--- config.mk ---
export PLATFORM = asap7
export DESIGN_NAME = data_mem_arbiter_flat
export DESIGN_NICKNAME = d
export VERILOG_FILES = /design/src/rtl/data_mem_arbiter_if.sv /design/src/rtl/data_mem_arbiter.sv /design/src/flat_wrapper.sv
export SDC_FILE = /design/constraint.sdc
export NUM_CORES = 1
export LEC_CHECK = 0
export ABC_AREA = 1
export BUFFER_PORTS_ARGS = -buffer_cell BUFx2_ASAP7_75t_R
export CELL_PAD_IN_SITES_DETAIL_PLACEMENT = 1
export CELL_PAD_IN_SITES_GLOBAL_PLACEMENT = 2
export CORE_ASPECT_RATIO = 1.25
export CORE_MARGIN = 3
export CORE_UTILIZATION = 26
export CORNER = TC
export CTS_CLUSTER_DIAMETER = 10
export CTS_CLUSTER_SIZE = 25
export DETAILED_ROUTE_END_ITERATION = 8
export GPL_TIMING_DRIVEN = 1
export PLACE_DENSITY = 0.91
export SLEW_MARGIN = 20
export SYNTH_ARGS = -nofsm -noshare
export SYNTH_HDL_FRONTEND = slang
export SYNTH_SLANG_ARGS = --single-unit
--- constraint.sdc ---
# times in ps, capacitances in fF
create_clock -name clk -period 255 [get_ports clk]
set_clock_uncertainty 5 [all_clocks]
set_input_delay 51 -clock clk [delete_from_list [all_inputs] [get_ports clk]]
set_output_delay 51 -clock clk [all_outputs]
set_load 2 [all_outputs]
--- src/rtl/data_mem_arbiter_if.sv ---
// Bundle of both requester ports and the shared data-memory bus.
// The arbiter takes the slave view; requesters and memory take the master view.
interface data_mem_arbiter_if #(
    parameter int ADDR_W = 8,
    parameter int DATA_W = 8
);
    logic              req0_valid;
    logic              req0_we;
    logic [ADDR_W-1:0] req0_addr;
    logic [DATA_W-1:0] req0_wdata;
    logic              req0_ready;
    logic              rsp0_valid;
    logic [DATA_W-1:0] rsp0_rdata;

    logic              req1_valid;
    logic              req1_we;
    logic [ADDR_W-1:0] req1_addr;
    logic [DATA_W-1:0] req1_wdata;
    logic              req1_ready;
    logic              rsp1_valid;
    logic [DATA_W-1:0] rsp1_rdata;

    logic [ADDR_W-1:0] mem_addr;
    logic              mem_read;
    logic              mem_write;
    logic [DATA_W-1:0] mem_wdata;
    logic [DATA_W-1:0] mem_rdata;

    modport slave (
        input  req0_valid, req0_we, req0_addr, req0_wdata,
        output req0_ready, rsp0_valid, rsp0_rdata,
        input  req1_valid, req1_we, req1_addr, req1_wdata,
        output req1_ready, rsp1_valid, rsp1_rdata,
        output mem_addr, mem_read, mem_write, mem_wdata,
        input  mem_rdata
    );

    modport master (
        output req0_valid, req0_we, req0_addr, req0_wdata,
        input  req0_ready, rsp0_valid, rsp0_rdata,
        output req1_valid, req1_we, req1_addr, req1_wdata,
        input  req1_ready, rsp1_valid, rsp1_rdata,
        input  mem_addr, mem_read, mem_write, mem_wdata,
        output mem_rdata
    );
endinterface

--- src/rtl/data_mem_arbiter.sv ---
// Round-robin two-port arbiter for the single-port data memory, with
// registered one-cycle read responses per port.
module data_mem_arbiter #(
    parameter int ADDR_W = 8,
    parameter int DATA_W = 8
) (
    input logic               clk,
    input logic               reset,
    data_mem_arbiter_if.slave bus
);
    logic last;
    logic win0;
    logic win1;
    logic rd0;
    logic rd1;

    // The port that did not win last time takes priority on contention.
    always_comb begin
        win0 = 1'b0;
        win1 = 1'b0;
        if (!reset) begin
            win0 = bus.req0_valid & (~bus.req1_valid | last);
            win1 = bus.req1_valid & (~bus.req0_valid | ~last);
        end
    end

    assign rd0 = win0 & ~bus.req0_we;
    assign rd1 = win1 & ~bus.req1_we;

    assign bus.req0_ready = win0;
    assign bus.req1_ready = win1;

    always_comb begin
        bus.mem_addr  = '0;
        bus.mem_wdata = '0;
        bus.mem_read  = 1'b0;
        bus.mem_write = 1'b0;
        unique case (1'b1)
            win0: begin
                bus.mem_addr  = bus.req0_addr;
                bus.mem_wdata = bus.req0_wdata;
                bus.mem_write = bus.req0_we;
                bus.mem_read  = ~bus.req0_we;
            end
            win1: begin
                bus.mem_addr  = bus.req1_addr;
                bus.mem_wdata = bus.req1_wdata;
                bus.mem_write = bus.req1_we;
                bus.mem_read  = ~bus.req1_we;
            end
            default: ;
        endcase
    end

    always_ff @(posedge clk) begin
        if (reset) begin
            last           <= 1'b1;
            bus.rsp0_valid <= 1'b0;
            bus.rsp1_valid <= 1'b0;
            bus.rsp0_rdata <= '0;
            bus.rsp1_rdata <= '0;
        end else begin
            bus.rsp0_valid <= rd0;
            bus.rsp1_valid <= rd1;
            if (rd0) bus.rsp0_rdata <= bus.mem_rdata;
            if (rd1) bus.rsp1_rdata <= bus.mem_rdata;
            if (win0)      last <= 1'b0;
            else if (win1) last <= 1'b1;
        end
    end
endmodule

--- src/flat_wrapper.sv ---
// flat-port wrapper written by rule: the top's interface ports become plain ports
module data_mem_arbiter_flat 
#(
    parameter int ADDR_W = 8,
    parameter int DATA_W = 8
)
  (clk, reset, bus_req0_valid, bus_req0_we, bus_req0_addr, bus_req0_wdata, bus_req0_ready, bus_rsp0_valid, bus_rsp0_rdata, bus_req1_valid, bus_req1_we, bus_req1_addr, bus_req1_wdata, bus_req1_ready, bus_rsp1_valid, bus_rsp1_rdata, bus_mem_addr, bus_mem_read, bus_mem_write, bus_mem_wdata, bus_mem_rdata);
  data_mem_arbiter_if #(.ADDR_W(ADDR_W), .DATA_W(DATA_W)) bus_i ();
  input logic clk;
  input logic reset;
  input wire logic [$bits(bus_i.req0_valid)-1:0] bus_req0_valid;
  input wire logic [$bits(bus_i.req0_we)-1:0] bus_req0_we;
  input wire logic [$bits(bus_i.req0_addr)-1:0] bus_req0_addr;
  input wire logic [$bits(bus_i.req0_wdata)-1:0] bus_req0_wdata;
  output wire logic [$bits(bus_i.req0_ready)-1:0] bus_req0_ready;
  output wire logic [$bits(bus_i.rsp0_valid)-1:0] bus_rsp0_valid;
  output wire logic [$bits(bus_i.rsp0_rdata)-1:0] bus_rsp0_rdata;
  input wire logic [$bits(bus_i.req1_valid)-1:0] bus_req1_valid;
  input wire logic [$bits(bus_i.req1_we)-1:0] bus_req1_we;
  input wire logic [$bits(bus_i.req1_addr)-1:0] bus_req1_addr;
  input wire logic [$bits(bus_i.req1_wdata)-1:0] bus_req1_wdata;
  output wire logic [$bits(bus_i.req1_ready)-1:0] bus_req1_ready;
  output wire logic [$bits(bus_i.rsp1_valid)-1:0] bus_rsp1_valid;
  output wire logic [$bits(bus_i.rsp1_rdata)-1:0] bus_rsp1_rdata;
  output wire logic [$bits(bus_i.mem_addr)-1:0] bus_mem_addr;
  output wire logic [$bits(bus_i.mem_read)-1:0] bus_mem_read;
  output wire logic [$bits(bus_i.mem_write)-1:0] bus_mem_write;
  output wire logic [$bits(bus_i.mem_wdata)-1:0] bus_mem_wdata;
  input wire logic [$bits(bus_i.mem_rdata)-1:0] bus_mem_rdata;
  assign bus_i.req0_valid = bus_req0_valid;
  assign bus_i.req0_we = bus_req0_we;
  assign bus_i.req0_addr = bus_req0_addr;
  assign bus_i.req0_wdata = bus_req0_wdata;
  assign bus_req0_ready = bus_i.req0_ready;
  assign bus_rsp0_valid = bus_i.rsp0_valid;
  assign bus_rsp0_rdata = bus_i.rsp0_rdata;
  assign bus_i.req1_valid = bus_req1_valid;
  assign bus_i.req1_we = bus_req1_we;
  assign bus_i.req1_addr = bus_req1_addr;
  assign bus_i.req1_wdata = bus_req1_wdata;
  assign bus_req1_ready = bus_i.req1_ready;
  assign bus_rsp1_valid = bus_i.rsp1_valid;
  assign bus_rsp1_rdata = bus_i.rsp1_rdata;
  assign bus_mem_addr = bus_i.mem_addr;
  assign bus_mem_read = bus_i.mem_read;
  assign bus_mem_write = bus_i.mem_write;
  assign bus_mem_wdata = bus_i.mem_wdata;
  assign bus_i.mem_rdata = bus_mem_rdata;
  data_mem_arbiter #(.ADDR_W(ADDR_W), .DATA_W(DATA_W)) u_core (.clk(clk), .reset(reset), .bus(bus_i));
endmodule
==> results of run 1 <==
-- power by group --
part / total (mW) / internal [mW] / switching [mW]
Combinational: 0.0900 / 0.0481 / 0.0419
Clock: 0.0431 / 0.0160 / 0.0270
Sequential: 0.0922 / 0.0914 / 0.000870
-- Yosys cell counts --
master                 n
AND2x4_ASAP7_75t_R     1
AO22x2_ASAP7_75t_R    17
AOI21x1_ASAP7_75t_R   16
BUFx2_ASAP7_75t_R      1
BUFx3_ASAP7_75t_R      1
BUFx5_ASAP7_75t_R      1
BUFx6f_ASAP7_75t_R     5
DFFHQNx1_ASAP7_75t_R  19
INVx1_ASAP7_75t_R     22
INVx2_ASAP7_75t_R      3
INVx3_ASAP7_75t_R      1
NAND2x1_ASAP7_75t_R    9
NAND3x1_ASAP7_75t_R   16
NOR2x1_ASAP7_75t_R     3
NOR2x2_ASAP7_75t_R     3
OAI21x1_ASAP7_75t_R   16
OR3x1_ASAP7_75t_R      1
-- worst paths after layout --
kind,to,cells after the start,startpoint
min,u_core.bus.rsp0_rdata[4],3,bus_mem_rdata[4]
max reg2reg,u_core.bus.rsp1_rdata[1],10,u_core.last
max,bus_mem_wdata[2],6,u_core.last
min reg2reg,u_core.bus.rsp0_rdata[5],3,u_core.bus.rsp0_rdata[5]
-- repair_timing --
action                     in CTS  in global routing
setup endpoints to repair      20                 25
pin swaps                       4                  4
gates resized for setup        51                  1
cloned                          2                  0
hold buffers                    0                  0
setup buffers                  10                  0
-- layer usage --
metal  GRT usage  share of wire  up-vias  routed length (µm)
M1             -              -      673                   -
M2        0.0862           0.38      840                 273
M3        0.0684           0.37       96                 267
M4        0.0400           0.21       19                 149
M5        0.0112          0.043        0                  31
M6             0              0        0                   0
M7             0              0        -                   0
-- critical path: cells and delay by family (launching register included) --
family | cells | cell delay, ps
AOI/OAI and AO/OA | 1 | 29
and+or+nand+nor | 2 | 36
DFF | 1 | 61
buffers and inverters | 3 | 63
-- sequential cells by signal, summed over array words and instances, names as in the netlist --
name	flops
u_core.bus.rsp0_rdata	8
u_core.bus.rsp0_valid	1
u_core.bus.rsp1_rdata	8
u_core.bus.rsp1_valid	1
u_core.last	1
-- stage by stage --
| stage | TNS (ps) | hold slack (ps) | area [µm²] | std cells | power (mW) |
|---|---|---|---|---|---|
| 2_1_floorplan | 0 | 57.5 | 18.3 | 135 | 0.136 |
| 3_3_place_gp | 0 | 57.9 | 27.1 | 295 | 0.168 |
| 3_5_place_dp | 0 | 58.7 | 27.1 | 295 | 0.169 |
| 4_1_cts | -702 | 24.0 | 30.4 | 311 | 0.227 |
| 5_1_grt | -963 | 22.5 | 30.4 | 311 | 0.234 |
| 6_report | -713 | 25.9 | 30.4 | 311 | 0.225 |
-- layout make-up --
cell class	count	area, µm²	share of cell area
Inverter	26	1.21	0.0398
Clock buffer	4	0.292	0.00958
Sequential cell	19	5.54	0.182
Timing Repair Buffer	114	10.9	0.359
Tap cell	66	1.92	0.0632
Multi-Input combinational cell	82	10.6	0.347
-- kinds of logic after synthesis --
group	after synthesis
and+or+nand+nor	33
buffers and inverters	34
AOI/OAI and AO/OA	49
DFF	19
==> impl_metrics.xml, run 1 <==
<?xml version="1.0" encoding="UTF-8"?>
<metrics>
  <group name="sta">
    <metric name="number_of_hold_violations_in_the_final_report" unit="">0</metric>
    <metric name="layout_min_cycle_time" unit="ps">293</metric>
    <metric name="max_freq" unit="MHz">3410</metric>
    <metric name="layout_worst_path_cycle_share" unit="">1.15</metric>
    <metric name="worst_setup_margin" unit="ps">-38.0</metric>
    <metric name="worst_pin_slew" unit="ps">82.2</metric>
    <metric name="grt_setup_unrepaired" unit="">yes</metric>
    <metric name="timing.final.setup_violations" unit="">20</metric>
    <metric name="timing_max_transition_violations_final" unit="">0</metric>
    <metric name="max-slew-margin-rel" unit="">0.743</metric>
  </group>
  <group name="layout">
    <metric name="layout_commonest_cell" unit="">BUFx2_ASAP7_75t_R</metric>
    <metric name="postLayoutCoreUtil" unit="">0.458</metric>
    <metric name="area_delta_synth_final" unit="%">66.8</metric>
    <metric name="antennaDiodeCount" unit="">0</metric>
    <metric name="final_nets" unit="">292</metric>
    <metric name="drive_above_1_share" unit="">0.588</metric>
    <metric name="commonest_cells_after_routing_fill_and_taps_aside" unit="">67 x BUFx2_ASAP7_75t_R, 26 x BUFx6f_ASAP7_75t_R, 23 x BUFx3_ASAP7_75t_R</metric>
    <metric name="fillers" unit="">451</metric>
  </group>
  <group name="detailed_routing">
    <metric name="wl_per_cell" unit="µm">2.32</metric>
    <metric name="ant_nets" unit="">0</metric>
    <metric name="dr.first_iter.drc_count" unit="">1</metric>
    <metric name="drt_pre_antenna_iters" unit="">2</metric>
    <metric name="vias_post_dr" unit="">1628</metric>
    <metric name="via_per_inst" unit="">5.23</metric>
    <metric name="remaining_drc_errors" unit="">0</metric>
    <metric name="totalWireLength" unit="µm">722</metric>
  </group>
  <group name="floorplan">
    <metric name="design.core.area" unit="µm²">66.4</metric>
    <metric name="die_height" unit="µm">15.4</metric>
    <metric name="floorplan.rows" unit="">33</metric>
    <metric name="start_util" unit="">0.275</metric>
    <metric name="die_w" unit="µm">13.5</metric>
    <metric name="number_of_primary_i_o_pins" unit="">84</metric>
    <metric name="dieArea" unit="µm²">207</metric>
  </group>
  <group name="setup_path">
    <metric name="worst_setup_path_end_kind" unit="">output port</metric>
    <metric name="cp_slowest_stage_delay" unit="ps">61</metric>
    <metric name="crit_arrival" unit="ps">237</metric>
    <metric name="r2r_slack" unit="ps">13</metric>
    <metric name="timing.critical_path.fanout_max" unit="">12</metric>
    <metric name="critical_path_class" unit="">flop to output port</metric>
    <metric name="timing.critical_path.from_type" unit="">flop</metric>
    <metric name="worst_ep_required_time" unit="ps">199</metric>
    <metric name="crit_path_cell_trace" unit="">BUFx3, AND2x4, NOR2x2, BUFx12f, AO22x2, BUFx6f</metric>
    <metric name="timing.critical_path.slowest_stage_cell" unit="">DFFHQNx1_ASAP7_75t_R</metric>
  </group>
  <group name="cts">
    <metric name="tritoncts" unit="">done</metric>
    <metric name="clock_root_buffer" unit="">BUFx2_ASAP7_75t_R</metric>
    <metric name="htree_num_levels" unit="">1</metric>
    <metric name="clk_latency" unit="ps">46</metric>
    <metric name="total_clock_sinks" unit="">19</metric>
    <metric name="clk_transition_reported_paths" unit="ps">33</metric>
    <metric name="cts.path.max_buffers" unit="">2</metric>
    <metric name="cts-buffers-inserted" unit="">3</metric>
  </group>
  <group name="place">
    <metric name="number_of_input_and_output_port_buffers_inserted" unit="">83</metric>
    <metric name="detailedPlacementHpwl" unit="µm">595</metric>
    <metric name="dp_worst_setup_slack" unit="ps">3.17</metric>
    <metric name="routabilityCongestion" unit="">0.494</metric>
  </group>
  <group name="yosys">
    <metric name="synth-seq-area-share" unit="">0.304</metric>
    <metric name="synthesis.area" unit="µm²">18.3</metric>
    <metric name="yosys.cell_types.count" unit="">17</metric>
    <metric name="postSynthRegisterBits" unit="">19</metric>
    <metric name="yosys.area.top_type_share" unit="">0.304</metric>
    <metric name="synthXorXnorAreaFrac" unit="">0</metric>
    <metric name="synth-compound-area-share" unit="">0.340</metric>
    <metric name="synth_area_leader_cell" unit="">DFFHQNx1_ASAP7_75t_R</metric>
    <metric name="yosys_warnings" unit="">1</metric>
    <metric name="syn-instance-count" unit="">135</metric>
    <metric name="synth_adder_area_share" unit="">0</metric>
    <metric name="syn_area_per_cell" unit="µm²">0.135</metric>
    <metric name="syn_nets" unit="">181</metric>
    <metric name="simple_logic_cell_fraction_of_the_synthesized_area" unit="">0.235</metric>
    <metric name="netlist_top_cells_area" unit="">DFFHQNx1_ASAP7_75t_R 30%, NAND3x1_ASAP7_75t_R 14%, AO22x2_ASAP7_75t_R 14%</metric>
    <metric name="synth_comb_area_leader" unit="">compound AO/OA/AOI/OAI gates</metric>
  </group>
  <group name="global_routing">
    <metric name="groute.usage.overall" unit="">0.0415</metric>
    <metric name="grt_pass1_wl" unit="µm">1040</metric>
    <metric name="first_global_vias" unit="">1694</metric>
    <metric name="grt_start_max_net_pins" unit="">20</metric>
    <metric name="grt_remaining_overflow" unit="">0</metric>
  </group>
  <group name="worst_hold_path">
    <metric name="holdCritPathClass" unit="">input port to flop</metric>
  </group>
  <group name="pwr">
    <metric name="cellLeakagePower" unit="nW">30.7</metric>
    <metric name="power.density" unit="nW/µm²">7400</metric>
    <metric name="ir_drop" unit="mV">1.79</metric>
  </group>
  <group name="run_status">
    <metric name="status" unit="">complete, but fails checks</metric>
    <metric name="violated_checks" unit="">setup timing</metric>
  </group>
  <group name="job">
    <metric name="maxcap_viol_count" unit="">0</metric>
  </group>
</metrics>
No activity file was read; power rests on OpenSTA's default activity.
==> run 2: changes to the inputs <==
ABC_AREA = default   (was 1)
CORE_UTILIZATION = 22   (was 26)
==> run 2 against run 1 <==
Against the previous run:
- the run still ends with setup timing unresolved
- sequential power rose by 3.0%
- register-to-register slack barely moved
- final cell count fell by 15%
- die area fell by 7.6%
- sequential share of layout area rose by 6.0 points
- clock power rose by 32%
- critical path type unchanged
==> impl_metrics.xml, run 2 <==
<?xml version="1.0" encoding="UTF-8"?>
<metrics>
  <group name="run_status">
    <metric name="status" unit="">complete, but fails checks</metric>
    <metric name="violated_checks" unit="">setup timing</metric>
  </group>
  <group name="yosys">
    <metric name="syn-instance-count" unit="">108</metric>
    <metric name="ys_top_cells_by_count" unit="">21 x INVx1_ASAP7_75t_R, 19 x DFFHQNx1_ASAP7_75t_R, 17 x AO32x1_ASAP7_75t_R</metric>
    <metric name="postSynthRegisterBits" unit="">19</metric>
    <metric name="ys.flop_type" unit="">DFFHQNx1_ASAP7_75t_R</metric>
    <metric name="yosys.cell_types.count" unit="">18</metric>
    <metric name="yosys.area.top_type_share" unit="">0.412</metric>
    <metric name="yosysMostFrequentCell" unit="">INVx1_ASAP7_75t_R</metric>
    <metric name="synthArstFlopShare" unit="">0</metric>
    <metric name="synthesis.area" unit="µm²">13.5</metric>
    <metric name="syn_area_per_cell" unit="µm²">0.125</metric>
    <metric name="netlist_top_cells_area" unit="">DFFHQNx1_ASAP7_75t_R 41%, AO32x1_ASAP7_75t_R 15%, OA21x2_ASAP7_75t_R 12%</metric>
    <metric name="synth_area_leader_cell" unit="">DFFHQNx1_ASAP7_75t_R</metric>
    <metric name="yosys_warnings" unit="">1</metric>
    <metric name="synth-seq-area-share" unit="">0.412</metric>
    <metric name="syn_nets" unit="">154</metric>
  </group>
  <group name="global_routing">
    <metric name="grt_pass1_wl" unit="µm">914</metric>
    <metric name="first_global_vias" unit="">1521</metric>
    <metric name="groute.usage.overall" unit="">0.0401</metric>
    <metric name="grt_remaining_overflow" unit="">0</metric>
    <metric name="grt_start_max_net_pins" unit="">20</metric>
  </group>
  <group name="pwr">
    <metric name="switching_share" unit="">0.273</metric>
    <metric name="p_clk_frac" unit="">0.260</metric>
    <metric name="p_sw" unit="mW">0.0596</metric>
    <metric name="p_int" unit="mW">0.159</metric>
    <metric name="combinationalPowerShare" unit="">0.306</metric>
    <metric name="ir_drop" unit="mV">1.88</metric>
    <metric name="power.density" unit="nW/µm²">9510</metric>
    <metric name="seq_power_share" unit="">0.435</metric>
    <metric name="cellLeakagePower" unit="nW">21.9</metric>
  </group>
  <group name="cts">
    <metric name="clk_latency" unit="ps">46</metric>
    <metric name="tritoncts" unit="">done</metric>
    <metric name="cts.path.max_buffers" unit="">2</metric>
    <metric name="clk_transition_reported_paths" unit="ps">35</metric>
    <metric name="total_clock_sinks" unit="">19</metric>
    <metric name="htree_num_levels" unit="">1</metric>
    <metric name="hold_buffers" unit="">0</metric>
    <metric name="cts-buffers-inserted" unit="">3</metric>
    <metric name="clock_root_buffer" unit="">BUFx2_ASAP7_75t_R</metric>
  </group>
  <group name="detailed_routing">
    <metric name="via_per_inst" unit="">5.57</metric>
    <metric name="drt_pre_antenna_iters" unit="">4</metric>
    <metric name="m3_wirelength" unit="µm">223</metric>
    <metric name="m4WireLength" unit="µm">220</metric>
    <metric name="m2_length" unit="µm">160</metric>
    <metric name="vias_post_dr" unit="">1476</metric>
    <metric name="remaining_drc_errors" unit="">0</metric>
    <metric name="ant_nets" unit="">0</metric>
    <metric name="dr.first_iter.drc_count" unit="">72</metric>
    <metric name="wl_per_cell" unit="µm">2.45</metric>
    <metric name="totalWireLength" unit="µm">649</metric>
  </group>
  <group name="setup_path">
    <metric name="crit_arrival" unit="ps">231</metric>
    <metric name="timing.critical_path.from_type" unit="">flop</metric>
    <metric name="worst_ep_required_time" unit="ps">199</metric>
    <metric name="worst_setup_path_end_kind" unit="">output port</metric>
    <metric name="critical_path_class" unit="">flop to output port</metric>
    <metric name="timing.critical_path.fanout_max" unit="">7</metric>
    <metric name="r2r_slack" unit="ps">12</metric>
  </group>
  <group name="sta">
    <metric name="worst_setup_margin" unit="ps">-31.9</metric>
    <metric name="number_of_hold_violations_in_the_final_report" unit="">0</metric>
    <metric name="final.setup.tns" unit="ps">-543</metric>
    <metric name="layout_min_cycle_time" unit="ps">287</metric>
    <metric name="timing.final.setup_violations" unit="">20</metric>
    <metric name="grt_setup_unrepaired" unit="">yes</metric>
    <metric name="whs" unit="ps">27.6</metric>
    <metric name="max-slew-margin-rel" unit="">0.859</metric>
    <metric name="timing_max_transition_violations_final" unit="">0</metric>
    <metric name="max_freq" unit="MHz">3490</metric>
    <metric name="worst_pin_slew" unit="ps">45.0</metric>
    <metric name="layout_worst_path_cycle_share" unit="">1.13</metric>
  </group>
  <group name="floorplan">
    <metric name="number_of_primary_i_o_pins" unit="">84</metric>
    <metric name="floorplan.rows" unit="">31</metric>
    <metric name="die_height" unit="µm">14.7</metric>
    <metric name="design.core.area" unit="µm²">58.3</metric>
    <metric name="dieArea" unit="µm²">192</metric>
    <metric name="die_w" unit="µm">13.0</metric>
    <metric name="start_util" unit="">0.231</metric>
  </group>
  <group name="place">
    <metric name="routabilityCongestion" unit="">0.529</metric>
    <metric name="number_of_input_and_output_port_buffers_inserted" unit="">83</metric>
    <metric name="detailedPlacementHpwl" unit="µm">521</metric>
    <metric name="dpl-instance-area" unit="µm²">21.2</metric>
  </group>
  <group name="layout">
    <metric name="antennaDiodeCount" unit="">0</metric>
    <metric name="biggestRegsByFlops" unit="">u_core.bus.rsp0_rdata: 8 flops, u_core.bus.rsp1_rdata: 8 flops</metric>
    <metric name="commonest_cells_after_routing_fill_and_taps_aside" unit="">66 x BUFx2_ASAP7_75t_R, 31 x BUFx3_ASAP7_75t_R, 21 x INVx1_ASAP7_75t_R</metric>
    <metric name="area_delta_synth_final" unit="%">70.6</metric>
    <metric name="drive_above_1_share" unit="">0.650</metric>
    <metric name="final_nets" unit="">250</metric>
    <metric name="postLayoutCellArea" unit="µm²">23.0</metric>
    <metric name="layout_commonest_cell" unit="">BUFx2_ASAP7_75t_R</metric>
  </group>
  <group name="worst_hold_path">
    <metric name="holdCritPathClass" unit="">input port to flop</metric>
  </group>
  <group name="job">
    <metric name="maxcap_viol_count" unit="">0</metric>
  </group>
</metrics>
-- run 2: routing by layer --
metal | GRT usage | share of wire | up-vias
M7 | 0 | 0 | -
M6 | 0 | 0 | 0
M2 | 0.0527 | 0.25 | 738
M5 | 0.0219 | 0.068 | 2
M3 | 0.0585 | 0.34 | 126
M4 | 0.0733 | 0.34 | 23
M1 | - | - | 587
-- run 2: final cells by class --
class | instances | area (µm²)
fill | 395 | 35.3
sequential | 19 | 5.55
multi-input combinational | 61 | 6.52
tap | 62 | 1.81
clock buffer | 4 | 0.423
inverter | 23 | 1.06
timing repair buffer | 96 | 7.60
-- run 2: worst paths after layout --
check / from / endpoint / cells after the start
min: bus_mem_rdata[4] / u_core.bus.rsp1_rdata[4] / 2
max reg2reg: u_core.last / u_core.bus.rsp0_rdata[1] / 6
max: u_core.last / bus_mem_addr[4] / 3
min reg2reg: u_core.bus.rsp0_rdata[3] / u_core.bus.rsp0_rdata[3] / 2
-- run 2: what timing repair did --
item,in CTS,in global routing
endpoints found under the setup margin,20,20
gates resized for setup,26,0
setup buffers,3,1
pin swaps,13,7
endpoints found under the hold margin,0,0
cloned,5,0
-- run 2: cell families after synthesis --
group	synth area share
and+or+nand+nor	0.0390
AOI/OAI and AO/OA	0.414
buffers and inverters	0.135
DFF	0.412
-- run 2: critical path, cell delays in order, from the launching register on --
cell and delay (ps):
DFFHQNx2_ASAP7_75t_R 79, OA211x2_ASAP7_75t_R 47, AO32x1_ASAP7_75t_R 36, BUFx3_ASAP7_75t_R 21
-- run 2: through the flow --
| stage | instances | utilization | power [mW] | setup slack (ps) |
|---|---|---|---|---|
| after floorplan | 108 | - | 0.130 | 16.6 |
| after global placement | 252 | 0.364 | 0.158 | -11.2 |
| after detailed placement | 252 | 0.364 | 0.158 | -12.5 |
| after CTS | 264 | 0.392 | 0.220 | -35.1 |
| after global routing | 265 | 0.394 | 0.226 | -37.5 |
| final | 265 | 0.394 | 0.218 | -31.9 |
-- run 2: power groups by stage --
stage | clock network, mW | registers (mW) | logic (mW)
after floorplan | 0 | 0.0984 | 0.0318
after global placement | 0 | 0.0986 | 0.0593
after detailed placement | 0 | 0.0987 | 0.0598
after CTS | 0.0580 | 0.0951 | 0.0668
after global routing | 0.0604 | 0.0951 | 0.0705
final | 0.0567 | 0.0950 | 0.0667
==> run 3: changes to the inputs <==
==> constraint.sdc (replaced) <==
# times in ps, capacitances in fF
create_clock -name clk -period 255 [get_ports clk]
set_clock_uncertainty 5 [all_clocks]
set_input_delay 25.5 -clock clk [delete_from_list [all_inputs] [get_ports clk]]
set_output_delay 25.5 -clock clk [all_outputs]
set_load 2 [all_outputs]
==> run 3 against run 2 <==
Against the previous run:
- the flow still finishes with violations (setup timing)
- sequential cell count unchanged
- worst hold slack worse by 24 ps
- utilization down 0.12 points
- final cell count down 0.38%
- combinational power about the same
- maximum frequency up 8.6%
- first-iteration DRC count down 9.7%
- critical path type unchanged
==> impl_metrics.xml, run 3 (synthesis results as in run 2) <==
<?xml version="1.0" encoding="UTF-8"?>
<metrics>
  <group name="run_status">
    <metric name="status" unit="">complete, but fails checks</metric>
    <metric name="violated_checks" unit="">setup timing</metric>
  </group>
  <group name="floorplan">
    <metric name="dieArea" unit="µm²">192</metric>
    <metric name="die_w" unit="µm">13.0</metric>
    <metric name="floorplan.rows" unit="">31</metric>
    <metric name="die_height" unit="µm">14.7</metric>
    <metric name="design.core.area" unit="µm²">58.3</metric>
    <metric name="number_of_primary_i_o_pins" unit="">84</metric>
    <metric name="start_util" unit="">0.231</metric>
  </group>
  <group name="sta">
    <metric name="layout_min_cycle_time" unit="ps">264</metric>
    <metric name="max-slew-margin-rel" unit="">0.771</metric>
    <metric name="grt_setup_unrepaired" unit="">yes</metric>
    <metric name="timing.final.setup_violations" unit="">17</metric>
    <metric name="layout_worst_path_cycle_share" unit="">1.04</metric>
    <metric name="timing_max_transition_violations_final" unit="">0</metric>
    <metric name="worst_setup_margin" unit="ps">-9.29</metric>
    <metric name="number_of_hold_violations_in_the_final_report" unit="">0</metric>
    <metric name="worst_pin_slew" unit="ps">73.1</metric>
    <metric name="max_freq" unit="MHz">3780</metric>
  </group>
  <group name="setup_path">
    <metric name="critical_path_class" unit="">flop to output port</metric>
    <metric name="crit_arrival" unit="ps">234</metric>
    <metric name="crit_path_cell_trace" unit="">OA211x2, BUFx6f, AO32x1, BUFx3</metric>
    <metric name="worst_ep_required_time" unit="ps">225</metric>
    <metric name="timing.critical_path.fanout_max" unit="">9</metric>
    <metric name="worst_setup_path_end_kind" unit="">output port</metric>
    <metric name="cp_slowest_stage_delay" unit="ps">63</metric>
    <metric name="timing.critical_path.from_type" unit="">flop</metric>
    <metric name="critPathBufInv" unit="">2</metric>
    <metric name="path_delay_family" unit="">compound AO/OA/AOI/OAI gates</metric>
    <metric name="timing.critical_path.slowest_stage_cell" unit="">DFFHQNx1_ASAP7_75t_R</metric>
  </group>
  <group name="global_routing">
    <metric name="grt_remaining_overflow" unit="">0</metric>
    <metric name="grt_pass1_wl" unit="µm">877</metric>
    <metric name="groute.usage.overall" unit="">0.0386</metric>
    <metric name="grt_start_max_net_pins" unit="">20</metric>
    <metric name="first_global_vias" unit="">1405</metric>
  </group>
  <group name="detailed_routing">
    <metric name="vias_post_dr" unit="">1443</metric>
    <metric name="wl_per_cell" unit="µm">2.38</metric>
    <metric name="dr.first_iter.drc_count" unit="">65</metric>
    <metric name="drt_pre_antenna_iters" unit="">2</metric>
    <metric name="via_per_inst" unit="">5.47</metric>
    <metric name="remaining_drc_errors" unit="">0</metric>
    <metric name="ant_nets" unit="">0</metric>
    <metric name="totalWireLength" unit="µm">629</metric>
  </group>
  <group name="layout">
    <metric name="layout_commonest_cell" unit="">BUFx2_ASAP7_75t_R</metric>
    <metric name="area_delta_synth_final" unit="%">70.1</metric>
    <metric name="antennaDiodeCount" unit="">0</metric>
    <metric name="biggestRegsByFlops" unit="">u_core.bus.rsp0_rdata: 8 flops, u_core.bus.rsp1_rdata: 8 flops</metric>
    <metric name="final_nets" unit="">249</metric>
    <metric name="fillers" unit="">406</metric>
    <metric name="postLayoutCoreUtil" unit="">0.393</metric>
    <metric name="commonest_cells_after_routing_fill_and_taps_aside" unit="">70 x BUFx2_ASAP7_75t_R, 26 x BUFx3_ASAP7_75t_R, 21 x INVx1_ASAP7_75t_R</metric>
    <metric name="drive_above_1_share" unit="">0.649</metric>
  </group>
  <group name="pwr">
    <metric name="ir_drop" unit="mV">1.57</metric>
    <metric name="power.density" unit="nW/µm²">8950</metric>
    <metric name="cellLeakagePower" unit="nW">22.1</metric>
  </group>
  <group name="cts">
    <metric name="cts.path.max_buffers" unit="">2</metric>
    <metric name="clk_transition_reported_paths" unit="ps">34</metric>
    <metric name="clk_latency" unit="ps">45</metric>
    <metric name="htree_num_levels" unit="">1</metric>
    <metric name="tritoncts" unit="">done</metric>
    <metric name="cts-buffers-inserted" unit="">3</metric>
    <metric name="clock_root_buffer" unit="">BUFx2_ASAP7_75t_R</metric>
    <metric name="total_clock_sinks" unit="">19</metric>
  </group>
  <group name="worst_hold_path">
    <metric name="holdCritPathClass" unit="">input port to flop</metric>
  </group>
  <group name="place">
    <metric name="dp_worst_setup_slack" unit="ps">27.4</metric>
    <metric name="routabilityCongestion" unit="">0.519</metric>
    <metric name="detailedPlacementHpwl" unit="µm">528</metric>
    <metric name="number_of_input_and_output_port_buffers_inserted" unit="">83</metric>
  </group>
  <group name="job">
    <metric name="maxcap_viol_count" unit="">0</metric>
  </group>
</metrics>
-- run 3: cell count changes in the layout (fill, tap and decap cells not counted) --
cell,change
BUFx10_ASAP7_75t_R,-1
BUFx2_ASAP7_75t_R,+4
BUFx3_ASAP7_75t_R,-5
BUFx6f_ASAP7_75t_R,+4
DFFHQNx1_ASAP7_75t_R,+1
DFFHQNx2_ASAP7_75t_R,-1
NAND2x1_ASAP7_75t_R,-1
NAND2x2_ASAP7_75t_R,+1
OA211x2_ASAP7_75t_R,-3
-- run 3: power breakdown --
part	leakage, nW	total, mW	switching, mW	internal (mW)
logic	17.6	0.0669	0.0293	0.0376
registers	4.23	0.0944	0.00140	0.0930
clock network	0.273	0.0435	0.0275	0.0160
-- run 3: per-layer routing --
metal	up-vias	global-route usage	routed length [µm]
M7	-	0	0
M6	0	0	0
M5	0	0.0195	41
M4	24	0.0773	228
M3	119	0.0515	202
M2	724	0.0515	156
M1	576	-	-
-- run 3: cell type report --
type / count / area, µm² / area share
Clock buffer: 4 / 0.292 / 0.0127
Inverter: 23 / 1.06 / 0.0465
Multi-Input combinational cell: 58 / 6.23 / 0.272
Sequential cell: 19 / 5.54 / 0.242
Tap cell: 62 / 1.81 / 0.0790
Timing Repair Buffer: 98 / 7.96 / 0.348
-- run 3: path summary, 6_finish.rpt --
kind | start | to | slack, ps | cells past startpoint
hold / removal | bus_mem_rdata[7] | u_core.bus.rsp1_rdata[7] | 3 | 2
setup reg to reg | u_core.last | u_core.bus.rsp1_rdata[6] | 22 | 6
setup / recovery | u_core.last | bus_mem_addr[5] | -9 | 4
hold reg to reg | u_core.bus.rsp0_rdata[6] | u_core.bus.rsp0_rdata[6] | 61 | 2
-- run 3: timing repair --
item	in CTS	in global routing
gates cloned	1	1
setup buffers	3	2
resized for setup	27	5
pin swaps	2	2
setup endpoints to repair	19	19
hold buffers	0	2
endpoints found under the hold margin	0	2
-- run 3: per-stage QoR --
stage | instance area (µm²) | hold slack, ps | cells | total power, mW | setup TNS (ps)
after CTS | 22.3 | 2.31 | 259 | 0.204 | -151
after floorplan | 13.5 | 33.7 | 108 | 0.130 | 0
after global routing | 22.9 | 0.0268 | 264 | 0.213 | -309
after global placement | 21.1 | 54.9 | 251 | 0.157 | 0
after detailed placement | 21.1 | 57.0 | 251 | 0.158 | 0
final | 22.9 | 3.20 | 264 | 0.205 | -120
